--- config.mk ---
export PLATFORM = asap7
export DESIGN_NAME = pwm_capture
export DESIGN_NICKNAME = d
export VERILOG_FILES = /design/src/rtl/pwm_capture.sv
export SDC_FILE = /design/constraint.sdc
export NUM_CORES = 1
export LEC_CHECK = 0
export ABC_AREA = 1
export BUFFER_PORTS_ARGS = -buffer_cell BUFx2_ASAP7_75t_R
export CORE_UTILIZATION = 55
export CORNER = WC
export DETAILED_ROUTE_END_ITERATION = 8
export PLACE_DENSITY = 0.76
export REMOVE_ABC_BUFFERS = 1
export SLEW_MARGIN = 30
export SYNTH_ARGS = -nofsm -noshare
export SYNTH_HDL_FRONTEND = slang
export SYNTH_SLANG_ARGS = --single-unit
export TNS_END_PERCENT = 20
--- constraint.sdc ---
# times in ps, capacitances in fF
create_clock -name clk -period 1210 [get_ports clk]
set_input_delay 242 -clock clk [delete_from_list [all_inputs] [get_ports clk]]
set_output_delay 242 -clock clk [all_outputs]
set_load 2 [all_outputs]
--- src/rtl/pwm_capture.sv ---
`default_nettype none
// ============================================================================
//  Module      : pwm_capture
//  Description : PWM receive path. Measures high time and period (in clk
//                cycles) of an asynchronous PWM input and buffers each
//                complete measurement {high_cnt, period_cnt} in a small FIFO
//                for a host reader. Sticky flags report dropped records
//                (FIFO full) and missing edges (timeout).
//  Ports       : clk, rst        - clock, synchronous active-high reset
//                pwm_in          - asynchronous PWM input
//                enable_i        - capture enable (0 returns to IDLE)
//                clear_i         - clears overflow_o / timeout_o
//                timeout_i       - no-edge timeout in cycles (0 = off)
//                rd_en_i         - FIFO read request
//                rdata           - {high_cnt, period_cnt}, valid after read
//                empty_o         - FIFO empty
//                overflow_o      - sticky record-dropped flag
//                timeout_o       - sticky timeout flag
//  Revision    : 1.0 - initial release
// ============================================================================
module pwm_capture #(
    parameter int CNT_WIDTH   = 32,
    parameter int FIFO_DEPTH  = 4,
    parameter int SYNC_STAGES = 2
) (
    input  logic                   clk,
    input  logic                   rst,
    input  logic                   pwm_in,
    input  logic                   enable_i,
    input  logic                   clear_i,
    input  logic [CNT_WIDTH-1:0]   timeout_i,
    input  logic                   rd_en_i,
    output logic [2*CNT_WIDTH-1:0] rdata,
    output logic                   empty_o,
    output logic                   overflow_o,
    output logic                   timeout_o
);

    localparam int                   c_AW      = $clog2(FIFO_DEPTH);
    localparam logic [c_AW:0]        c_DEPTH   = (c_AW+1)'(FIFO_DEPTH);
    localparam logic [CNT_WIDTH-1:0] c_CNT_MAX = '1;
    localparam logic [CNT_WIDTH-1:0] c_CNT_ONE = CNT_WIDTH'(1);

    localparam logic [1:0] c_IDLE = 2'd0;
    localparam logic [1:0] c_ARM  = 2'd1;
    localparam logic [1:0] c_HIGH = 2'd2;
    localparam logic [1:0] c_LOW  = 2'd3;

    // ------------------------------------------------------------------
    // Input synchroniser and edge detect. Both edges see the same delay,
    // so the latency cancels out of every measurement.
    // ------------------------------------------------------------------
    logic [SYNC_STAGES-1:0] r_sync;
    logic                   r_prev;
    logic                   w_s;
    logic                   w_rise;
    logic                   w_fall;

    assign w_s    = r_sync[SYNC_STAGES-1];
    assign w_rise = w_s & ~r_prev;
    assign w_fall = ~w_s & r_prev;

    always_ff @(posedge clk) begin
        if (rst) begin
            r_sync <= '0;
            r_prev <= 1'b0;
        end else begin
            r_sync <= {r_sync[SYNC_STAGES-2:0], pwm_in};
            r_prev <= w_s;
        end
    end

    // ------------------------------------------------------------------
    // Measurement state machine
    // ------------------------------------------------------------------
    logic [1:0]             r_state;
    logic [1:0]             w_state_nxt;
    logic [CNT_WIDTH-1:0]   r_cnt;
    logic [CNT_WIDTH-1:0]   w_cnt_nxt;
    logic [CNT_WIDTH-1:0]   w_cnt_inc;
    logic [CNT_WIDTH-1:0]   r_high;
    logic [CNT_WIDTH-1:0]   w_high_nxt;
    logic                   w_timeout_hit;
    logic                   w_push;
    logic                   w_timeout_set;
    logic [2*CNT_WIDTH-1:0] w_push_data;

    // Saturated counts stay at all-ones, so the record reports all-ones too.
    assign w_push_data = {r_high, r_cnt};

    always_comb begin
        w_cnt_inc     = (r_cnt == c_CNT_MAX) ? r_cnt : r_cnt + c_CNT_ONE;
        w_timeout_hit = (timeout_i != '0) && (r_cnt == timeout_i);
        w_state_nxt   = r_state;
        w_cnt_nxt     = r_cnt;
        w_high_nxt    = r_high;
        w_push        = 1'b0;
        w_timeout_set = 1'b0;
        if (!enable_i) begin
            // Partial measurement discarded; FIFO and flags untouched.
            w_state_nxt = c_IDLE;
            w_cnt_nxt   = '0;
        end else begin
            case (r_state)
                c_IDLE: begin
                    w_cnt_nxt   = '0;
                    w_state_nxt = c_ARM;
                end
                c_ARM: begin
                    if (w_rise) begin
                        w_cnt_nxt   = c_CNT_ONE;
                        w_state_nxt = c_HIGH;
                    end
                end
                c_HIGH: begin
                    // The expected edge takes priority over a timeout in the same cycle.
                    if (w_fall) begin
                        w_high_nxt  = r_cnt;
                        w_cnt_nxt   = w_cnt_inc;
                        w_state_nxt = c_LOW;
                    end else if (w_timeout_hit) begin
                        w_timeout_set = 1'b1;
                        w_cnt_nxt     = '0;
                        w_state_nxt   = c_ARM;
                    end else begin
                        w_cnt_nxt = w_cnt_inc;
                    end
                end
                default: begin // c_LOW
                    if (w_rise) begin
                        // Rise closes this period and opens the next one.
                        w_push      = 1'b1;
                        w_cnt_nxt   = c_CNT_ONE;
                        w_state_nxt = c_HIGH;
                    end else if (w_timeout_hit) begin
                        w_timeout_set = 1'b1;
                        w_cnt_nxt     = '0;
                        w_state_nxt   = c_ARM;
                    end else begin
                        w_cnt_nxt = w_cnt_inc;
                    end
                end
            endcase
        end
    end

    always_ff @(posedge clk) begin
        if (rst) begin
            r_state <= c_IDLE;
            r_cnt   <= '0;
            r_high  <= '0;
        end else begin
            r_state <= w_state_nxt;
            r_cnt   <= w_cnt_nxt;
            r_high  <= w_high_nxt;
        end
    end

    // ------------------------------------------------------------------
    // Measurement FIFO (extra pointer bit distinguishes full from empty)
    // ------------------------------------------------------------------
    logic [2*CNT_WIDTH-1:0] r_mem [FIFO_DEPTH];
    logic [c_AW:0]          r_wr_ptr;
    logic [c_AW:0]          r_rd_ptr;
    logic [c_AW:0]          w_wr_ptr_nxt;
    logic [c_AW:0]          w_rd_ptr_nxt;
    logic [c_AW:0]          w_count;
    logic                   w_full;
    logic                   w_rd_acc;
    logic                   w_wr_acc;
    logic                   w_ovf_set;
    logic [2*CNT_WIDTH-1:0] r_rdata;
    logic                   r_empty;
    logic                   r_overflow;
    logic                   r_timeout;

    always_comb begin
        w_count   = r_wr_ptr - r_rd_ptr;
        w_full    = (w_count == c_DEPTH);
        w_rd_acc  = rd_en_i && !r_empty;
        // When full, a same-cycle read frees the slot being written.
        w_wr_acc  = w_push && (!w_full || w_rd_acc);
        w_ovf_set = w_push && w_full && !w_rd_acc;
        w_wr_ptr_nxt = w_wr_acc ? r_wr_ptr + (c_AW+1)'(1) : r_wr_ptr;
        w_rd_ptr_nxt = w_rd_acc ? r_rd_ptr + (c_AW+1)'(1) : r_rd_ptr;
    end

    always_ff @(posedge clk) begin
        if (!rst && w_wr_acc) begin
            r_mem[r_wr_ptr[c_AW-1:0]] <= w_push_data;
        end
    end

    always_ff @(posedge clk) begin
        if (rst) begin
            r_wr_ptr <= '0;
            r_rd_ptr <= '0;
            r_rdata  <= '0;
            r_empty  <= 1'b1;
        end else begin
            r_wr_ptr <= w_wr_ptr_nxt;
            r_rd_ptr <= w_rd_ptr_nxt;
            r_empty  <= (w_wr_ptr_nxt == w_rd_ptr_nxt);
            if (w_rd_acc) begin
                r_rdata <= r_mem[r_rd_ptr[c_AW-1:0]];
            end
        end
    end

    // ------------------------------------------------------------------
    // Sticky status flags: a set event beats a simultaneous clear.
    // ------------------------------------------------------------------
    always_ff @(posedge clk) begin
        if (rst) begin
            r_overflow <= 1'b0;
            r_timeout  <= 1'b0;
        end else begin
            r_overflow <= w_ovf_set     ? 1'b1 : (clear_i ? 1'b0 : r_overflow);
            r_timeout  <= w_timeout_set ? 1'b1 : (clear_i ? 1'b0 : r_timeout);
        end
    end

    assign rdata      = r_rdata;
    assign empty_o    = r_empty;
    assign overflow_o = r_overflow;
    assign timeout_o  = r_timeout;

endmodule
`default_nettype wire

**Word-level counts from Yosys, hierarchy flattened**

Memory sizes are Yosys's and may differ from the RTL's. A register that Yosys moved wholly into a read port is not among the register bits.
Cells that the tools add are included.

- Logic and storage cells: 72
- Memories kept: 1
- Register bits after elaboration: 78
- Output and inout bits: 67
- Memory bits (writable): 256

- Reduce and logical (&&, ||, !) cells: 19
- Eq/ne operators: 7
- Add/sub/neg operators: 4
- Bitwise logic cells: 5
- Muxes and demuxes: 26

Memory list:

| name | depth | width | rd ports | clocked after Yosys merged registers in | wr ports | RTL line | RTL |
|---|---|---|---|---|---|---|---|
| r_mem | 4 | 64 | 1 | 1 | 1 | 162 | `logic [2*CNT_WIDTH-1:0] r_mem [FIFO_DEPTH];` |

Operators with widths:

| cell | number |
|---|---|
| 32-bit two-way mux | 5 |
| 32-bit one-hot mux with 3 select lines | 1 |
| 32-bit by 1-bit adder with 32-bit output, second input constant | 1 |
| 32-bit == test | 1 |
| 32-bit == test, second input constant | 1 |
| 32-bit nonzero test | 1 |
| 1-bit two-way mux | 12 |
| 2-bit two-way mux | 4 |
| 3-bit by 1-bit adder with 3-bit output, second input constant | 2 |
| 1-bit logical AND | 6 |
| 3-bit two-way mux | 2 |
| 2-bit one-hot mux with 3 select lines | 1 |
| 1-bit zero test | 4 |
| 2-bit nonzero test | 2 |
| 2-bit OR reduction | 2 |
| 3-bit == test | 1 |
| 3-bit == test, second input constant | 1 |
| 1-bit inverter | 3 |
| 3-bit AND reduction | 1 |
| 3-bit OR reduction | 1 |
| 3-bit subtractor | 1 |
| 1-bit bitwise AND | 2 |
| 2-bit by 1-bit == test with 1-bit output, second input constant | 1 |
| 2-bit == test, second input constant | 1 |
| 4 further kinds | 4 |

**Longest topological paths before layout**

Gate-level depths: netlist (run 1).

- Depth in word-level cells: 9
- Depth in mapped cells: 13

**Worst setup path after synthesis (run 1)**

No wires, ideal clock.

- Kind: input port to flip-flop
- Start point: in rd_en_i
- End point: mem r_mem[3][15] in the netlist's numbering
- Setup time: 28.5 ps
- Data required time: 1181.5 ps
- Buffers on the path: 2
- Arrival time: 588.6 ps
- Stages on the path: 12
- Path slack: 592.9 ps
- Path through: AND2x4 -> INVx1 -> AND3x1 -> AOI21x1 -> NAND2x2 -> INVx5 -> NAND2x2 -> NOR2x2 -> BUFx12f -> BUFx12f -> NOR2x1 -> AO21x2

- Longest elaborated chain between the ends: 6

Ends and longest elaborated chain:

| what | RTL line | RTL |
|---|---|---|
| start, declared | 32 | `input logic rd_en_i,` |
| 1-bit logical AND | 180 | `w_rd_acc = rd_en_i && !r_empty;` |
| 1-bit logical OR | 182 | `w_wr_acc = w_push && (!w_full \|\| w_rd_acc);` |
| 1-bit logical AND | 182 |  |
| 1-bit logical AND | 189 | `if (!rst && w_wr_acc) begin` |
| 1-bit two-way mux | 189 |  |
| 1-bit two-way mux (not written as such) | 190 | `r_mem[r_wr_ptr[c_AW-1:0]] <= w_push_data;` |
| end, declared | 162 |  |

No other way between the ends.

**Final worst setup path (run 1)**

- Start point: reg r_rd_ptr[1]
- End point: mem r_mem[3][50] in the netlist's numbering

- Longest elaborated chain between the ends: 8

Ends and longest elaborated chain:

| what | RTL line | RTL |
|---|---|---|
| start, declared | 164 | `logic [c_AW:0] r_rd_ptr;` |
| start signal, assigned | 202 | `r_rd_ptr <= w_rd_ptr_nxt;` |
| 3-bit subtractor | 178 | `w_count = r_wr_ptr - r_rd_ptr;` |
| 3-bit == test | 179 | `w_full = (w_count == c_DEPTH);` |
| 1-bit zero test | 182 |  |
| 1-bit logical OR | 182 |  |
| 1-bit logical AND | 182 |  |
| 1-bit logical AND | 189 |  |
| 1-bit two-way mux | 189 |  |
| 1-bit two-way mux (not written as such) | 190 |  |

No other way between the ends.

==> results of run 1 <==
sequential cells by signal (all words and copies together), names as in the netlist:
signal,cells
r_mem,256
rdata,64
r_cnt,32
r_high,32
r_rd_ptr,3
r_wr_ptr,3
r_state,2
r_sync,2
empty_o,1
overflow_o,1
r_prev,1
timeout_o,1
worst max path at each step:
stage                     start      endpoint  slack, ps  cells past startpoint
finish              r_rd_ptr[1]  r_mem[3][50]        335                     11
global route        r_rd_ptr[1]  r_mem[1][18]        318                     10
CTS                 r_rd_ptr[1]  r_mem[1][25]        365                     10
detailed placement      rd_en_i  r_mem[1][39]        287                     11
global placement        rd_en_i  r_mem[1][18]        299                     11
floorplan           r_rd_ptr[0]   r_mem[0][0]       -703                      8
critical path, cell delays in order (launching register included):
cell and delay [ps]:
DFFHQNx3 188, INVx3 128, NAND2x1 35, AND3x4 52, AOI21x1 36, NAND2x2 39
INVx5 27, NAND2x2 23, NOR2x2 65, BUFx6f 88, NOR2x1 45, AO21x2 46
synth_stat cells (all sizes together) (17+ instances only):
cell type / n / share of area
AOI21: 78 / 0.032
OA211: 32 / 0.013
XOR2: 42 / 0.024
DFFHQN: 398 / 0.41
XNOR2: 32 / 0.018
OAI21: 17 / 0.0071
AO21: 517 / 0.16
AND2: 76 / 0.024
AND3: 25 / 0.0086
BUF: 183 / 0.064
NOR2: 395 / 0.12
NAND2: 112 / 0.036
INV: 175 / 0.028
OA21: 65 / 0.024
area by class of cell:
| cell class | instances | share of cell area |
|---|---|---|
| Clock buffer | 36 | 0.03036 |
| Clock inverter | 3 | 0.0007564 |
| Inverter | 175 | 0.02784 |
| Multi-Input combinational cell | 1429 | 0.4801 |
| Sequential cell | 398 | 0.4016 |
| Tap cell | 166 | 0.01674 |
| Timing Repair Buffer | 136 | 0.04261 |
power by group through the flow:
stage / combinational (mW) / sequential [mW] / clock (mW)
floorplan: 0.0168 / 0.322 / 0
global placement: 0.0227 / 0.322 / 0
detailed placement: 0.0233 / 0.322 / 0
CTS: 0.0234 / 0.312 / 0.221
global route: 0.0245 / 0.311 / 0.230
finish: 0.0234 / 0.311 / 0.220
cells by family after synthesis:
logic type,count (synthesis),synth area share
buffers and inverters,358,0.09251
AOI/OAI and AO/OA,716,0.2442
DFF,398,0.4132
xor gates and xnor gates,74,0.04226
and+or+nand+nor,639,0.2078
stage by stage:
step	setup TNS (ps)	power, mW	instances	worst slack (ps)	instance area (µm²)
after global placement	0	0.3445	2292	298.7	277.4
final	0	0.5549	2343	335.1	289.1
after CTS	0	0.5564	2341	365.1	288.5
after detailed placement	0	0.3452	2302	287.5	279.5
after floorplan	-141533	0.3385	2002	-702.8	262.8
after global routing	0	0.5653	2343	318.4	289.1
metal layers:
metal / track usage / vias to the layer above
M1: - / 6981
M2: 0.2487 / 9475
M3: 0.2084 / 772
M4: 0.01933 / 95
M5: 0.01386 / 0
M6: 0 / 0
M7: 0 / -
==> flow_metrics.env, run 1 <==
export IMPL_status="finished, final reports clean"
export IMPL_syn_to_final_growth_pct=2.949
export IMPL_hp_class="reg2reg"
export IMPL_io_buffers=104
export IMPL_htree_levels=1
export IMPL_clk_pin_slew_ps=25
export IMPL_fin_crit_ps=874.9
export IMPL_wl_per_cell_um=2.211
export IMPL_rr_worst_depth=11
export IMPL_finalMaxSlewViolations=0
export IMPL_hpwl_um=3551
export IMPL_syn_avg_cell_area_um2=0.1285
export IMPL_powerDensity_mw_per_mm2=1919
export IMPL_required_ps=1328
export IMPL_yosysUniqueCellTypes=37
export IMPL_seq_power_share=0.561
export IMPL_final_common_cell="AO21x1"
export IMPL_nFillCells=2577
export IMPL_startpoint_type="register"
export IMPL_combPwrFrac=0.042
export IMPL_min_delay_start="r_sync[0]"
export IMPL_cts_buffer_depth=3
export IMPL_synth_area_um2=280.8
export IMPL_clock_sinks=398
export IMPL_dr_wl_m4_um=448
export IMPL_yosysSeqAreaShare=0.4132
export IMPL_cts_hold_buf=0
export IMPL_cts_tree="built"
export IMPL_initial_utilization=0.5565
export IMPL_io_pins=105
export IMPL_reg2reg_from="r_rd_ptr[1]"
export IMPL_drt_m2_wl_um=2155
export IMPL_p_clk_frac=0.397
export IMPL_core_um2=504.6
export IMPL_r2r_setup_slack_ps=335
export IMPL_grt_pass1_wl_um=8178
export IMPL_layout_common_cells="AO21x1, DFFHQNx1, NOR2x1"
export IMPL_num_antenna_cells=0
export IMPL_drive_above_1_share=0.2343
export IMPL_die_width_um=24.60
export IMPL_rows=83
export IMPL_wirelength_um=5181
export IMPL_clk_latency_ps=135
export IMPL_peakVddDrop_v=0.001091
export IMPL_grt_pass1_vias=16140
export IMPL_period_share=0.7230
export IMPL_p_leak_nw=4005
export IMPL_gp_congestion=0.5787
export IMPL_firstDrtPassIters=4
export IMPL_rsz0062_at_grt="false"
export IMPL_finClkSkew_ps=14.54
export IMPL_finalHoldViolations=0
export IMPL_synth_ff_type="DFFHQNx1"
export IMPL_yosys_warnings=1
export IMPL_slew_headroom=0.2570
export IMPL_avgViaCountPerCell=7.394
export IMPL_postLayoutCoreUtil=0.5729
export IMPL_path_max_fanout=65
export IMPL_switching_share=0.2059
export IMPL_hold_path_cell_count=1
export IMPL_arrival_ps=993
export IMPL_p_switching_uw=114.2
export IMPL_r2r_end="r_mem[3][50]"
export IMPL_cts_buffers=22
export IMPL_route_antenna_remaining_nets=0
export IMPL_max_freq_ghz=1.143
export IMPL_synthArstFlopShare=0
export IMPL_synth_cells=2185
export IMPL_end_kind="register"
export IMPL_worst_slew_pin_slew_ps=237.8
export IMPL_postCtsResizedCells=0
export IMPL_drc_errors=0
export IMPL_hold_ws_ps=66.74
export IMPL_min_to="r_sync[1]"
export IMPL_drv_cap=0
export IMPL_internal_power_uw=436.6
export IMPL_overflow=0
export IMPL_critPathKind="reg2reg"
export IMPL_ys_ff_latch=398
export IMPL_grt_max_degree=79
export IMPL_vias=17320
export IMPL_multi_input_area_um2=138.8
export IMPL_fp_dieH_um=24.60
export IMPL_die_area_um2=605.0
export IMPL_seq_area_um2=116.1
export IMPL_grt_util_all_layers=0.1011
export IMPL_drt_iter0_markers=356
export IMPL_highest_layer="M5"
export IMPL_cts_root_buf="BUFx8"
export IMPL_setup_viol=0
export IMPL_m3_length_um=2494
export IMPL_cts_setup_buffers=0
export IMPL_nets=2200
Note: power is estimated with default switching activity, not from simulation.
==> inputs of run 2 (changes only) <==
==> constraint.sdc (replaced) <==
# times in ps, capacitances in fF
create_clock -name clk -period 814 [get_ports clk]
set_input_delay 162.8 -clock clk [delete_from_list [all_inputs] [get_ports clk]]
set_output_delay 162.8 -clock clk [all_outputs]
set_load 2 [all_outputs]
==> run 2 against run 1 <==
Core utilization grew 0.38 points. Wire length is 0.37% higher. First-iteration DRC count is 25% higher. Sequential cell count did not move. Global-route usage is 0.056 points higher.
==> flow_metrics.env, run 2 (synthesized netlist as in run 1, its figures left out) <==
export IMPL_finalHoldViolations=0
export IMPL_cts_tree="built"
export IMPL_fin_crit_ps=658.6
export IMPL_drive_above_1_share=0.2392
export IMPL_grt_pass1_vias=16150
export IMPL_nets=2213
export IMPL_startpoint_type="register"
export IMPL_wirelength_um=5200
export IMPL_clock_sinks=398
export IMPL_largest_reg_flops=256
export IMPL_gp_congestion=0.5696
export IMPL_finalMaxSlewViolations=0
export IMPL_finClkSkew_ps=17.79
export IMPL_gr_usage_m2=0.2524
export IMPL_r2r_setup_slack_ps=155
export IMPL_fp_dieH_um=24.60
export IMPL_drt_iter0_markers=446
export IMPL_hold_path_cell_count=2
export IMPL_initial_utilization=0.5565
export IMPL_overflow=0
export IMPL_end_kind="register"
export IMPL_status="finished, final reports clean"
export IMPL_critPathKind="reg2reg"
export IMPL_core_um2=504.6
export IMPL_hp_class="in2reg"
export IMPL_postLayoutCoreUtil=0.5767
export IMPL_grt_pass1_wl_um=8221
export IMPL_avgViaCountPerCell=7.449
export IMPL_cts_buffer_depth=3
export IMPL_htree_levels=1
export IMPL_firstDrtPassIters=4
export IMPL_cts_root_buf="BUFx8"
export IMPL_slew_headroom=0.07890
export IMPL_route_antenna_remaining_nets=0
export IMPL_hpwl_um=3541
export IMPL_cts_buffers=22
export IMPL_postCtsResizedCells=0
export IMPL_rsz0062_at_grt="false"
export IMPL_dpl_cell_count=2309
export IMPL_top_usage_layer="M2"
export IMPL_io_buffers=104
export IMPL_rows=83
export IMPL_vias=17560
export IMPL_required_ps=938
export IMPL_p_leak_nw=4062
export IMPL_max_freq_ghz=1.518
export IMPL_clk_latency_ps=136
export IMPL_path_max_fanout=34
export IMPL_rr_worst_depth=11
export IMPL_cts_setup_buffers=0
export IMPL_grt_max_degree=82
export IMPL_syn_to_final_growth_pct=3.629
export IMPL_period_share=0.8091
export IMPL_hold_ws_ps=56.74
export IMPL_cts_hold_buf=0
export IMPL_grt_util_all_layers=0.1017
export IMPL_peakVddDrop_v=0.001631
export IMPL_wl_per_cell_um=2.206
export IMPL_worst_slew_pin_slew_ps=294.8
export IMPL_m3_usage=0.2092
export IMPL_drv_cap=0
export IMPL_fin_cells=2357
export IMPL_setup_viol=0
export IMPL_layout_common_cells="AO21x1, DFFHQNx1, NOR2x1"
export IMPL_die_width_um=24.60
export IMPL_powerDensity_mw_per_mm2=2905
export IMPL_num_antenna_cells=0
export IMPL_m4_usage=0.01653
export IMPL_io_pins=105
export IMPL_clk_pin_slew_ps=27
export IMPL_die_area_um2=605.0
export IMPL_drc_errors=0
export IMPL_final_common_cell="AO21x1"
export IMPL_arrival_ps=783
[run 2: worst max-delay path: stages, from the launching register on]
cell      delay [ps]
DFFHQNx3         162
INVx3             26
NAND2x1           18
AND3x4            47
AOI21x1           35
NAND2x2           39
INVx5             27
NAND2x2           22
NOR2x2            76
BUFx5            106
NOR2x1            32
AO21x2            42
[run 2: layout make-up]
class	instances	area, µm²
clock buffers	38	9.696
fillers	2581	213.6
clock inverters	2	0.1895
flip-flops and latches	398	116.1
repair buffers	149	13.34
inverters	175	8.048
well taps	166	4.841
multi-input cells	1429	138.8
[run 2: final timing paths]
| path | end | from |
|---|---|---|
| worst max-delay path | r_mem[3][62] | r_rd_ptr[1] |
| worst min-delay path | r_sync[0] | pwm_in |
| worst max register to register | r_mem[3][62] | r_rd_ptr[1] |
| worst min register to register | r_sync[1] | r_sync[0] |
[run 2: where the power goes]
| group | internal [mW] | switching (mW) |
|---|---|---|
| clock | 0.195 | 0.154 |
| sequential | 0.459 | 0.00174 |
| combinational | 0.0145 | 0.0161 |
| total | 0.669 | 0.172 |
[run 2: per-stage QoR]
step	setup WS [ps]	area, µm²	power, mW	TNS [ps]
5_1_grt	136.6	291.0	0.8610	0
3_5_place_dp	107.6	279.3	0.5110	0
4_1_cts	161.5	289.2	0.8478	0
2_1_floorplan	-1099	262.8	0.5015	-271025
3_3_place_gp	116.3	278.9	0.5106	0
6_report	155.4	291.0	0.8455	0
[run 2: metal layers]
| layer | part of all wire | up-vias | routed length [µm] |
|---|---|---|---|
| M1 | - | 7008 | - |
| M4 | 0.087 | 96 | 454 |
| M6 | 0 | 0 | 0 |
| M3 | 0.48 | 794 | 2502 |
| M5 | 0.018 | 0 | 93 |
| M7 | 0 | - | 0 |
| M2 | 0.41 | 9660 | 2149 |
==> inputs of run 3 (changes only) <==
--- a/config.mk
+++ b/config.mk
@@ -5,12 +5,12 @@
 export SDC_FILE = /design/constraint.sdc
 export NUM_CORES = 1
 export LEC_CHECK = 0
-export ABC_AREA = 1
+export ABC_AREA = 0
 export BUFFER_PORTS_ARGS = -buffer_cell BUFx2_ASAP7_75t_R
 export CORE_UTILIZATION = 55
 export CORNER = WC
 export DETAILED_ROUTE_END_ITERATION = 8
-export PLACE_DENSITY = 0.76
+export PLACE_DENSITY = 0.79
 export REMOVE_ABC_BUFFERS = 1
 export SLEW_MARGIN = 30
 export SYNTH_ARGS = -nofsm -noshare
==> constraint.sdc (replaced) <==
# times in ps, capacitances in fF
create_clock -name clk -period 548 [get_ports clk]
set_input_delay 109.6 -clock clk [delete_from_list [all_inputs] [get_ports clk]]
set_output_delay 109.6 -clock clk [all_outputs]
set_load 2 [all_outputs]
==> run 3 against run 2 <==
Register-to-register slack worse by 140 ps. Non-clock buffer count up 48. Combinational power down 21%. Power up 48%. Clock power up 55%. Largest power group unchanged. Wire length up 1.3%. Global-route usage up 0.45 points. Design area down 3.2%. Worst hold slack worse by 38 ps. Core utilization up 0.49 points. Setup slack worse by 140 ps. Synthesized cell count down 3.7%.
==> flow_metrics.env, run 3 <==
export IMPL_status="finished, final reports clean"
export IMPL_critPathKind="reg2reg"
export IMPL_avgViaCountPerCell=7.819
export IMPL_firstDrtPassIters=4
export IMPL_final_common_cell="DFFHQNx1"
export IMPL_setup_viol=0
export IMPL_initial_utilization=0.5584
export IMPL_synth_cells=2104
export IMPL_finalSetupTns_ps=0
export IMPL_nFillCells=2358
export IMPL_wirelength_um=5265
export IMPL_cts_buffers=22
export IMPL_yosysUniqueCellTypes=32
export IMPL_drt_iter0_markers=462
export IMPL_clk_pin_slew_ps=24
export IMPL_drv_cap=0
export IMPL_finalMaxSlewViolations=0
export IMPL_dpl_cell_count=2198
export IMPL_dr_wl_m4_um=586
export IMPL_drive_above_1_share=0.3929
export IMPL_peakVddDrop_v=0.002515
export IMPL_rsz0062_at_grt="false"
export IMPL_vias=17510
export IMPL_clk_latency_ps=135
export IMPL_p_clk_frac=0.434
export IMPL_internal_power_mw=1.002
export IMPL_cp_common_cell="OA211x2"
export IMPL_place_area_um2=271.1
export IMPL_overflow=0
export IMPL_synthArstFlopShare=0
export IMPL_seq_area_um2=116.1
export IMPL_critical_path_max_stage_delay_ps=107
export IMPL_crit_buf_inv=2
export IMPL_yosysTopAreaCell="DFFHQNx1"
export IMPL_yosys_warnings=1
export IMPL_powerDensity_mw_per_mm2=4442
export IMPL_hp_class="in2reg"
export IMPL_min_delay_start="rst"
export IMPL_hpwl_um=3527
export IMPL_arrival_ps=652
export IMPL_p_switching_uw=244.9
export IMPL_fin_crit_ps=534.8
export IMPL_clock_sinks=398
export IMPL_grt_pass1_vias=15790
export IMPL_yosys_area_top_type_share=0.4293
export IMPL_r2r_setup_slack_ps=13
export IMPL_syn_to_final_growth_pct=4.169
export IMPL_path_max_fanout=69
export IMPL_preCtsSetupSlack_ps=17.25
export IMPL_grt_pass1_wl_um=8152
export IMPL_crit_chain="BUFx6f > BUFx5 > NAND2x1 > OA211x2 > OR3x1 > OA211x2"
export IMPL_route_antenna_remaining_nets=0
export IMPL_fin_ws_ps=13.19
export IMPL_drt_m2_wl_um=2012
export IMPL_num_antenna_cells=0
export IMPL_core_um2=484.2
export IMPL_required_ps=666
export IMPL_switching_share=0.1958
export IMPL_total_power_mw=1.251
export IMPL_grt_max_degree=70
export IMPL_largest_reg_flops=256
export IMPL_finClkSkew_ps=14.70
export IMPL_max_freq_ghz=1.870
export IMPL_rr_worst_depth=6
export IMPL_slew_headroom=0.2611
export IMPL_ys_ff_latch=398
export IMPL_synthTopCellsByArea="DFFHQNx1, NAND2x1, OA211x2"
export IMPL_startpoint_type="register"
export IMPL_die_area_um2=584.2
export IMPL_multi_input_area_um2=123.7
export IMPL_syn_avg_cell_area_um2=0.1285
export IMPL_cpLargestDelayFamily="buffers and inverters"
export IMPL_min_to="r_sync[1]"
export IMPL_seq_power_share=0.546
export IMPL_cts_tree="built"
export IMPL_synth_commonest_cells="DFFHQNx1, NAND2x1, INVx1, BUFx2, OA211x2"
export IMPL_fp_dieH_um=24.17
export IMPL_nets=2099
export IMPL_synth_area_um2=270.4
export IMPL_end_kind="register"
export IMPL_yosysSeqAreaShare=0.4293
export IMPL_drc_errors=0
export IMPL_layout_common_cells="DFFHQNx1, NAND2x1, INVx1"
export IMPL_rows=81
export IMPL_final_cell_area_um2=281.6
export IMPL_worst_slew_pin_slew_ps=236.5
export IMPL_htree_levels=1
export IMPL_r2r_end="rdata[11]"
export IMPL_yosysMostFrequentCell="DFFHQNx1"
export IMPL_fin_cells=2239
export IMPL_die_width_um=24.17
export IMPL_cts_root_buf="BUFx8"
export IMPL_combPwrFrac=0.021
export IMPL_cts_buffer_depth=3
export IMPL_synth_ff_type="DFFHQNx1"
export IMPL_hold_path_cell_count=2
export IMPL_p_leak_nw=4080
export IMPL_finalHoldViolations=0
export IMPL_wl_per_cell_um=2.351
export IMPL_reg2reg_from="r_rd_ptr[1]"
export IMPL_grt_util_all_layers=0.1062
export IMPL_io_buffers=104
export IMPL_io_pins=105
export IMPL_period_share=0.9759
export IMPL_gp_congestion=0.6095
export IMPL_slowest_stage="BUFx5"
export IMPL_m3_length_um=2542
[run 3: cell count changes in the layout (fill, tap and decap cells not counted), moves of 41 or more]
cell	previous run	this run
AO21x1	461	7
NOR2x1	386	17
NAND2x1	107	313
OA211x2	32	225
OA21x2	65	148
OR3x1	4	81
INVx1	163	239
AND2x2	75	138
AO21x2	56	0
BUFx2	118	159
[run 3: how the worst max path moves through the flow]
stage                 from           end  slack, ps  depth (start not counted)
2_1_floorplan  r_rd_ptr[1]   r_mem[2][0]      -2029                          5
3_3_place_gp      enable_i  r_mem[3][19]         21                          8
3_5_place_dp      enable_i  r_mem[2][39]         17                          8
4_1_cts          r_cnt[12]     r_cnt[22]         26                          7
5_1_grt        r_rd_ptr[1]  r_mem[2][60]          9                          8
6_report       r_rd_ptr[1]     rdata[11]         13                          6
[run 3: logic make-up (layout without fill, tap and decap cells)]
group / after synthesis / in the layout / share of synthesized area
xor+xnor: 55 / 55 / 0.03273
simple gates: 637 / 637 / 0.2112
flops: 398 / 398 / 0.4293
compound gates: 509 / 509 / 0.2135
buf+inv: 505 / 478 / 0.1133
[run 3: through the flow]
stage | hold WS (ps) | util
after floorplan | 70.20 | -
after global placement | 72.84 | 0.5600
after detailed placement | 73.82 | 0.5600
after CTS | 0.5712 | 0.5815
after global routing | 11.15 | 0.5816
final | 18.69 | 0.5816
[run 3: power groups by stage]
stage	clock (mW)	combinational (mW)	sequential (mW)
after floorplan	0	0.0163	0.705
after global placement	0	0.0256	0.706
after detailed placement	0	0.0257	0.706
after CTS	0.544	0.0258	0.683
after global routing	0.561	0.0269	0.682
final	0.542	0.0262	0.682
[run 3: area by class of cell]
cell class	count	area share
multi-input combinational	1201	0.4392
sequential	398	0.4123
timing repair buffer	197	0.05721
inverter	241	0.03764
clock buffer	40	0.03696
tap	162	0.01677
[run 3: repair_timing]
item | in CTS | in global routing
setup buffers | 0 | 0
gates resized for setup | 0 | 0
setup endpoints to repair | 0 | 0
hold buffers | 0 | 1
endpoints found under the hold margin | 0 | 1
[run 3: worst reg2reg max path: stages (launching register included)]
cell	delay [ps]
DFFHQNx3	97
BUFx6f	67
BUFx5	113
NAND2x1	76
OA211x2	65
OR3x1	46
OA211x2	54
[run 3: metal layers]
metal | GRT usage | vias up | share of wire
M7 | 0 | - | 0
M6 | 0 | 0 | 0
M5 | 0.01907 | 0 | 0.024
M4 | 0.02059 | 105 | 0.11
M3 | 0.2153 | 1037 | 0.48
M2 | 0.2623 | 9661 | 0.38
M1 | - | 6703 | -
